$ cat src/rtl/gauss_pkg.sv
// rtl/gauss_pkg.sv - shared constants and kernel helpers for the 3x3 Gaussian filter
// Ports: none (package)
package gauss_pkg;

    // Kernel 1 2 1 / 2 4 2 / 1 2 1 is separable: each row uses 1 2 1 and the
    // rows are combined with the same 1 2 1 weights.
    localparam int K_OUT = 1;
    localparam int K_MID = 2;

    localparam int ROW_W = 10;
    localparam int SUM_W = 12;

    localparam int ROUND_OFS = 8;
    localparam int SHIFT     = 4;

    localparam logic BORDER_PASS = 1'b0;
    localparam logic BORDER_ZERO = 1'b1;

    function automatic logic [ROW_W-1:0] row_sum(input logic [7:0] a,
                                                 input logic [7:0] b,
                                                 input logic [7:0] c);
        return ROW_W'(K_OUT) * ROW_W'(a) + ROW_W'(K_MID) * ROW_W'(b) + ROW_W'(K_OUT) * ROW_W'(c);
    endfunction

    function automatic logic [SUM_W-1:0] col_sum(input logic [ROW_W-1:0] a,
                                                 input logic [ROW_W-1:0] b,
                                                 input logic [ROW_W-1:0] c);
        return SUM_W'(K_OUT) * SUM_W'(a) + SUM_W'(K_MID) * SUM_W'(b) + SUM_W'(K_OUT) * SUM_W'(c);
    endfunction

endpackage

$ cat src/rtl/gauss_pos_cnt.sv
// rtl/gauss_pos_cnt.sv - pixel position tracker with vs-edge resync and border flag
// Ports:
//   video_clk, rst_n : clock, asynchronous active-low reset
//   de               : pixel valid
//   vs               : vertical sync (active-high); rising edge restarts the frame
//   border           : current pixel lies on the first/last row or column
module gauss_pos_cnt #(
    parameter logic [10:0] IMG_WIDTH  = 11'd1920,
    parameter logic [10:0] IMG_HEIGHT = 11'd1080
) (
    input  logic video_clk,
    input  logic rst_n,
    input  logic de,
    input  logic vs,
    output logic border
);

    localparam logic [11:0] X_LAST = 12'(IMG_WIDTH) - 12'd1;
    localparam logic [11:0] Y_LAST = 12'(IMG_HEIGHT) - 12'd1;

    logic [11:0] x_cnt;
    logic [11:0] y_cnt;
    logic        vs_d;
    logic        vs_rise;
    logic [11:0] tag_x;
    logic [11:0] tag_y;

    // A vs rising edge tags the coincident pixel as (0,0), so the clear
    // overrides the stored position before it is used.
    always_comb begin
        vs_rise = vs & ~vs_d;
        tag_x   = vs_rise ? 12'd0 : x_cnt;
        tag_y   = vs_rise ? 12'd0 : y_cnt;
        border  = (tag_x == 12'd0) || (tag_x == X_LAST) ||
                  (tag_y == 12'd0) || (tag_y == Y_LAST);
    end

    always_ff @(posedge video_clk or negedge rst_n) begin
        if (!rst_n) begin
            vs_d  <= 1'b0;
            x_cnt <= 12'd0;
            y_cnt <= 12'd0;
        end else begin
            vs_d <= vs;
            if (de) begin
                if (tag_x == X_LAST) begin
                    x_cnt <= 12'd0;
                    y_cnt <= (tag_y == Y_LAST) ? 12'd0 : tag_y + 12'd1;
                end else begin
                    x_cnt <= tag_x + 12'd1;
                    y_cnt <= tag_y;
                end
            end else if (vs_rise) begin
                x_cnt <= 12'd0;
                y_cnt <= 12'd0;
            end
        end
    end

endmodule

$ cat src/rtl/gaussian_filter_3x3.sv
// rtl/gaussian_filter_3x3.sv - 3-stage 3x3 Gaussian filter with aligned sync outputs
// Ports:
//   video_clk, rst_n          : pixel clock, asynchronous active-low reset
//   matrix_de/vs/hs           : window valid and syncs from the 3x3 matrix generator
//   matrix11..matrix33        : 8-bit window, row 1 oldest line, column 3 newest pixel
//   gauss_de/vs/hs            : inputs delayed 3 cycles, aligned with gauss_data
//   gauss_data                : filtered pixel (border pixels per BORDER_MODE)
module gaussian_filter_3x3
    import gauss_pkg::*;
#(
    parameter logic [10:0] IMG_WIDTH   = 11'd1920,
    parameter logic [10:0] IMG_HEIGHT  = 11'd1080,
    parameter logic        BORDER_MODE = 1'b0
) (
    input  logic       video_clk,
    input  logic       rst_n,
    input  logic       matrix_de,
    input  logic       matrix_vs,
    input  logic       matrix_hs,
    input  logic [7:0] matrix11,
    input  logic [7:0] matrix12,
    input  logic [7:0] matrix13,
    input  logic [7:0] matrix21,
    input  logic [7:0] matrix22,
    input  logic [7:0] matrix23,
    input  logic [7:0] matrix31,
    input  logic [7:0] matrix32,
    input  logic [7:0] matrix33,
    output logic       gauss_de,
    output logic       gauss_vs,
    output logic       gauss_hs,
    output logic [7:0] gauss_data
);

    logic             border;
    logic [ROW_W-1:0] r1, r2, r3;
    logic [SUM_W-1:0] sum;
    logic [SUM_W-1:0] sum_rnd;
    logic [7:0]       center_d1, center_d2;
    logic             border_d1, border_d2;
    logic [2:0]       sync_d1, sync_d2;

    gauss_pos_cnt #(
        .IMG_WIDTH  (IMG_WIDTH),
        .IMG_HEIGHT (IMG_HEIGHT)
    ) u_pos (
        .video_clk (video_clk),
        .rst_n     (rst_n),
        .de        (matrix_de),
        .vs        (matrix_vs),
        .border    (border)
    );

    // Max sum 4080 + 8 still fits 12 bits, so bits [11:4] never exceed 255.
    assign sum_rnd = sum + SUM_W'(ROUND_OFS);

    always_ff @(posedge video_clk or negedge rst_n) begin
        if (!rst_n) begin
            r1         <= '0;
            r2         <= '0;
            r3         <= '0;
            center_d1  <= '0;
            border_d1  <= 1'b0;
            sync_d1    <= '0;
            sum        <= '0;
            center_d2  <= '0;
            border_d2  <= 1'b0;
            sync_d2    <= '0;
            gauss_de   <= 1'b0;
            gauss_vs   <= 1'b0;
            gauss_hs   <= 1'b0;
            gauss_data <= '0;
        end else begin
            r1        <= row_sum(matrix11, matrix12, matrix13);
            r2        <= row_sum(matrix21, matrix22, matrix23);
            r3        <= row_sum(matrix31, matrix32, matrix33);
            center_d1 <= matrix22;
            border_d1 <= border;
            sync_d1   <= {matrix_de, matrix_vs, matrix_hs};

            sum       <= col_sum(r1, r2, r3);
            center_d2 <= center_d1;
            border_d2 <= border_d1;
            sync_d2   <= sync_d1;

            {gauss_de, gauss_vs, gauss_hs} <= sync_d2;
            if (!sync_d2[2])
                gauss_data <= 8'd0;
            else if (border_d2)
                gauss_data <= (BORDER_MODE == BORDER_ZERO) ? 8'd0 : center_d2;
            else
                gauss_data <= sum_rnd[SHIFT +: 8];
        end
    end

endmodule

$ cat config.mk
export PLATFORM = asap7
export DESIGN_NAME = gaussian_filter_3x3
export DESIGN_NICKNAME = d
export VERILOG_FILES = /design/src/rtl/gauss_pkg.sv /design/src/rtl/gauss_pos_cnt.sv /design/src/rtl/gaussian_filter_3x3.sv
export SDC_FILE = /design/constraint.sdc
export NUM_CORES = 1
export LEC_CHECK = 0
export BUFFER_PORTS_ARGS = -buffer_cell BUFx2_ASAP7_75t_R
export CAP_MARGIN = 10
export CORE_ASPECT_RATIO = 2
export CORE_UTILIZATION = 45
export CORNER = BC
export CTS_BUF_LIST = BUFx16f_ASAP7_75t_R
export CTS_CLUSTER_SIZE = 30
export DETAILED_ROUTE_END_ITERATION = 16
export GPL_ROUTABILITY_DRIVEN = 1
export PLACE_DENSITY = 0.67
export SLEW_MARGIN = 30
export SYNTH_ARGS = -nofsm -noshare
export SYNTH_HDL_FRONTEND = slang
export SYNTH_SLANG_ARGS = --single-unit
$ cat constraint.sdc
# times in ps, capacitances in fF
create_clock -name video_clk -period 400 [get_ports video_clk]
set_input_delay 60 -clock video_clk [delete_from_list [all_inputs] [get_ports video_clk]]
set_output_delay 60 -clock video_clk [all_outputs]
set_load 1 [all_outputs]
==> summary.md <==
| Metric | Value |
|---|---|
| CP arrival | roughly 330 ps |
| Hold slack | 20.16 ps |
| Clock tree root driver cell | BUFx16f |
| Max-Cap Viols | 0 |
| Worst Max-Slew Pin Slew | 153.9 ps |
| R2r startpoint | r1[5] |
| Die H | 21.14 um |
| Initial detailed-routing violation count | roughly 120 |
| Unrepaired setup endpoints after global routing | false |
| CTS tree | built |
| Xor and xnor area share after synthesis | a little over an eighth |
| PnR Total Power | 1731 uW |
| Routed vias | just under 5000 |
| Via density | 5.575 |
| Maximum clock path buffer count | 2 |
| Netlist cell types | 32 |
| Post-synthesis adder-cell area fraction | 12.74% |
| Compound-Gate Fraction of Synth Area | under 10% |
| Largest family of logic cells by synthesized area | simple AND/OR/NAND/NOR gates |
| Synth area leaders | DFFASRHQNx1 45%, FAx1 8.9%, XOR2x2 6.8% |
| Top_reg_cell synth | DFFASRHQNx1 |
| Gate count of the mapped netlist | 530 |
| Post-cts repair resize count | 0 |
| CTS Sinks | 98 |
| Setup-failing EPs final | 0 |
| DRC | 0 |
| Most frequent cells in the layout | 116 x INVx1, 98 x DFFASRHQNx1, 98 x TIEHIx1 |
| Ys Warns | 1 |
| Worst-path maximum fanout | 6 |
| Mean routed wirelength per cell | 1.503 um |
| Async set-reset flop share out of synthesis | 100.0% |
| WL final | ~1300 um |
| Core footprint | 179.6 um^2 |
| Syn_area_per_cell | 0.1555 um^2 |
| Die width | between 10 and 15 um |
| Pins Over Slew Limit | 0 |
| Row count | 70 |
| DP HPWL | 1125 um |
| Post-Place Cells | about 850 |
| Clock Skew | 4.554 ps |
| Crit-path slowest cell | FAx1 |
| Max-Slew Margin vs Limit | 51.92% |
| Final period utilization | 77.08% |
| Crit path kind | reg -> reg |
| Top cell by count, worst path | OA21x2 |
| Yosys top cell by area | DFFASRHQNx1 |
| Peak VDD IR | 0.006091 V |
| Input/output buffers | 87 |
| Num CTS Buffers | 9 |
| Global-route wire length before repair | 2230 um |
| NumNets Final | 832 |
| Hold_buf cts | 0 |
| Worst Setup End Kind | flop |
| Post-synth top area share | 45.08% |
| Final non-filler cell total | 864 |
| Gr ovfl total | 0 |
| Max stage delay on crit path | between 90 and 100 ps |
| CP Cell Sequence | INVx1 > FAx1 > OA21x2 > OA21x2 > OA211x2 > OR3x1 > MAJx2 > XNOR2x2 |
| Status | completed |
| Layout cell share with drive strength beyond 1 | approximately a third |
| Sequential fraction of the synthesis area | roughly 45% |
| Fin crit period | 308.3 ps |
| H-tree depth | 3 |
| Fmax | 3243 MHz |
| Pre-antenna DRT Iters | 3 |
| Post-route ant nets | 0 |
| Critical path launch point | r1[5] |
| Worst setup SP type | flop |
| Mapped cell area | ~82 um^2 |
| Routability cong. | 0.5405 |
| Postcts setup bufs | 0 |
| Worst-Skew Late Latency | 40 ps |
| Vias in the first global route | 5088 |
| Reg clk slew, reported paths | between 10 and 15 ps |
| Hold Vio Cnt, Final | 0 |
| Fin util | 55.66% |
| Die area | 244.5 um^2 |
| Hold Startpoint | matrix22[1] |
| Worst hold path class | in -> reg |
| Gr usage total | 6.874% |
| Initial Util | a little under half |
| Pwr Density | 17310 nW/um^2 |
| Synth-to-Final Area Change | 21.32% |
| Yosys reg bits | 98 |
| Setup total negative slack | 0 ps |
| Largest net degree at the start of global routing | between 50 and 60 |
| # IOs | 88 |
| Simple-Gate Fraction of Synth Area | 13.45% |
| Most common cell after layout, fill and taps aside | INVx1 |
| Static Leakage | between 0.05 and 0.06 uW |
| Crit path required time | 424 ps |
| Ant diodes | 0 |
where the power goes:
group          switching, uW  total (uW)  internal, uW
registers               40.4         451           410
clock network            143         354           211
logic                    384         926           542
path summary, 6_finish.rpt:
check                      cells past startpoint  slack [ps]            end
max in group asynchronous                      2         267          r1[9]
hold reg to reg                                1          29     sync_d2[2]
setup reg to reg                               8          92         sum[9]
hold / removal                                 1          20   center_d1[1]
setup / recovery                               8          92         sum[9]
min in group asynchronous                      1          42  gauss_data[1]
metrics by stage:
stage               instance area, um^2  setup slack, ps
CTS                               99.98            89.58
finish                            99.98            91.68
global route                      99.98            81.29
detailed placement                96.64            63.49
floorplan                         86.65            96.73
global placement                  96.64            68.10
flip-flops by register name, summed over array words and instances, names as in the netlist:
register and cells:
u_pos.x_cnt 12, u_pos.y_cnt 12, r1 10, r2 10
r3 10, sum 9, center_d1 8, center_d2 8
gauss_data 8, sync_d1 3, sync_d2 3, border_d1 1
border_d2 1, gauss_de 1, gauss_hs 1, gauss_vs 1
logic make-up after synthesis:
| logic type | after synthesis |
|---|---|
| AOI/OAI and AO/OA | 62 |
| xor gates and xnor gates | 69 |
| adders and majority gates | 60 |
| buffers and inverters | 122 |
| DFF | 98 |
| other | 1 |
| and+or+nand+nor | 118 |
per-layer routing:
metal	share of wire (%)	global-route usage [%]	up-vias	wire length, um
M1	-	-	1877	-
M6	0	0	0	0
M4	6.6	2.165	35	86
M3	62	16.86	173	802
M7	0	0	-	0
M2	28	11.15	2732	361
M5	3.8	2.802	0	49
layout make-up:
type / instances / area, um^2
fill: 984 / 79.65
multi-input combinational: 309 / 39.60
sequential: 98 / 37.15
timing repair buffer: 88 / 6.488
inverter: 115 / 5.030
tie: 98 / 4.287
tap: 140 / 4.082
clock buffer: 9 / 2.887
clock inverter: 7 / 0.4520
worst max-delay path: cells and delay by family, from the launching register on:
family                     cells  cell delay [ps]
buffers and inverters          1               12
adders and majority gates      2              119
and+or+nand+nor                1               25
AOI/OAI and AO/OA              3               76
DFF                            1               38
xor gates and xnor gates       1               22
synth_stat cells (4+ instances only):
library cell / number
OAI21x1: 7
OR2x2: 10
AND4x1: 5
AND2x2: 13
NAND2x1: 11
XOR2x2: 35
OA21x2: 12
XNOR2x2: 34
BUFx2: 6
AO21x1: 21
FAx1: 36
AND3x1: 16
DFFASRHQNx1: 98
AO221x1: 4
OR5x1: 7
MAJx2: 24
OR4x1: 4
OR3x1: 26
NOR2x1: 19
OA211x2: 6
INVx1: 115
Note: power is estimated with default switching activity, not from simulation.
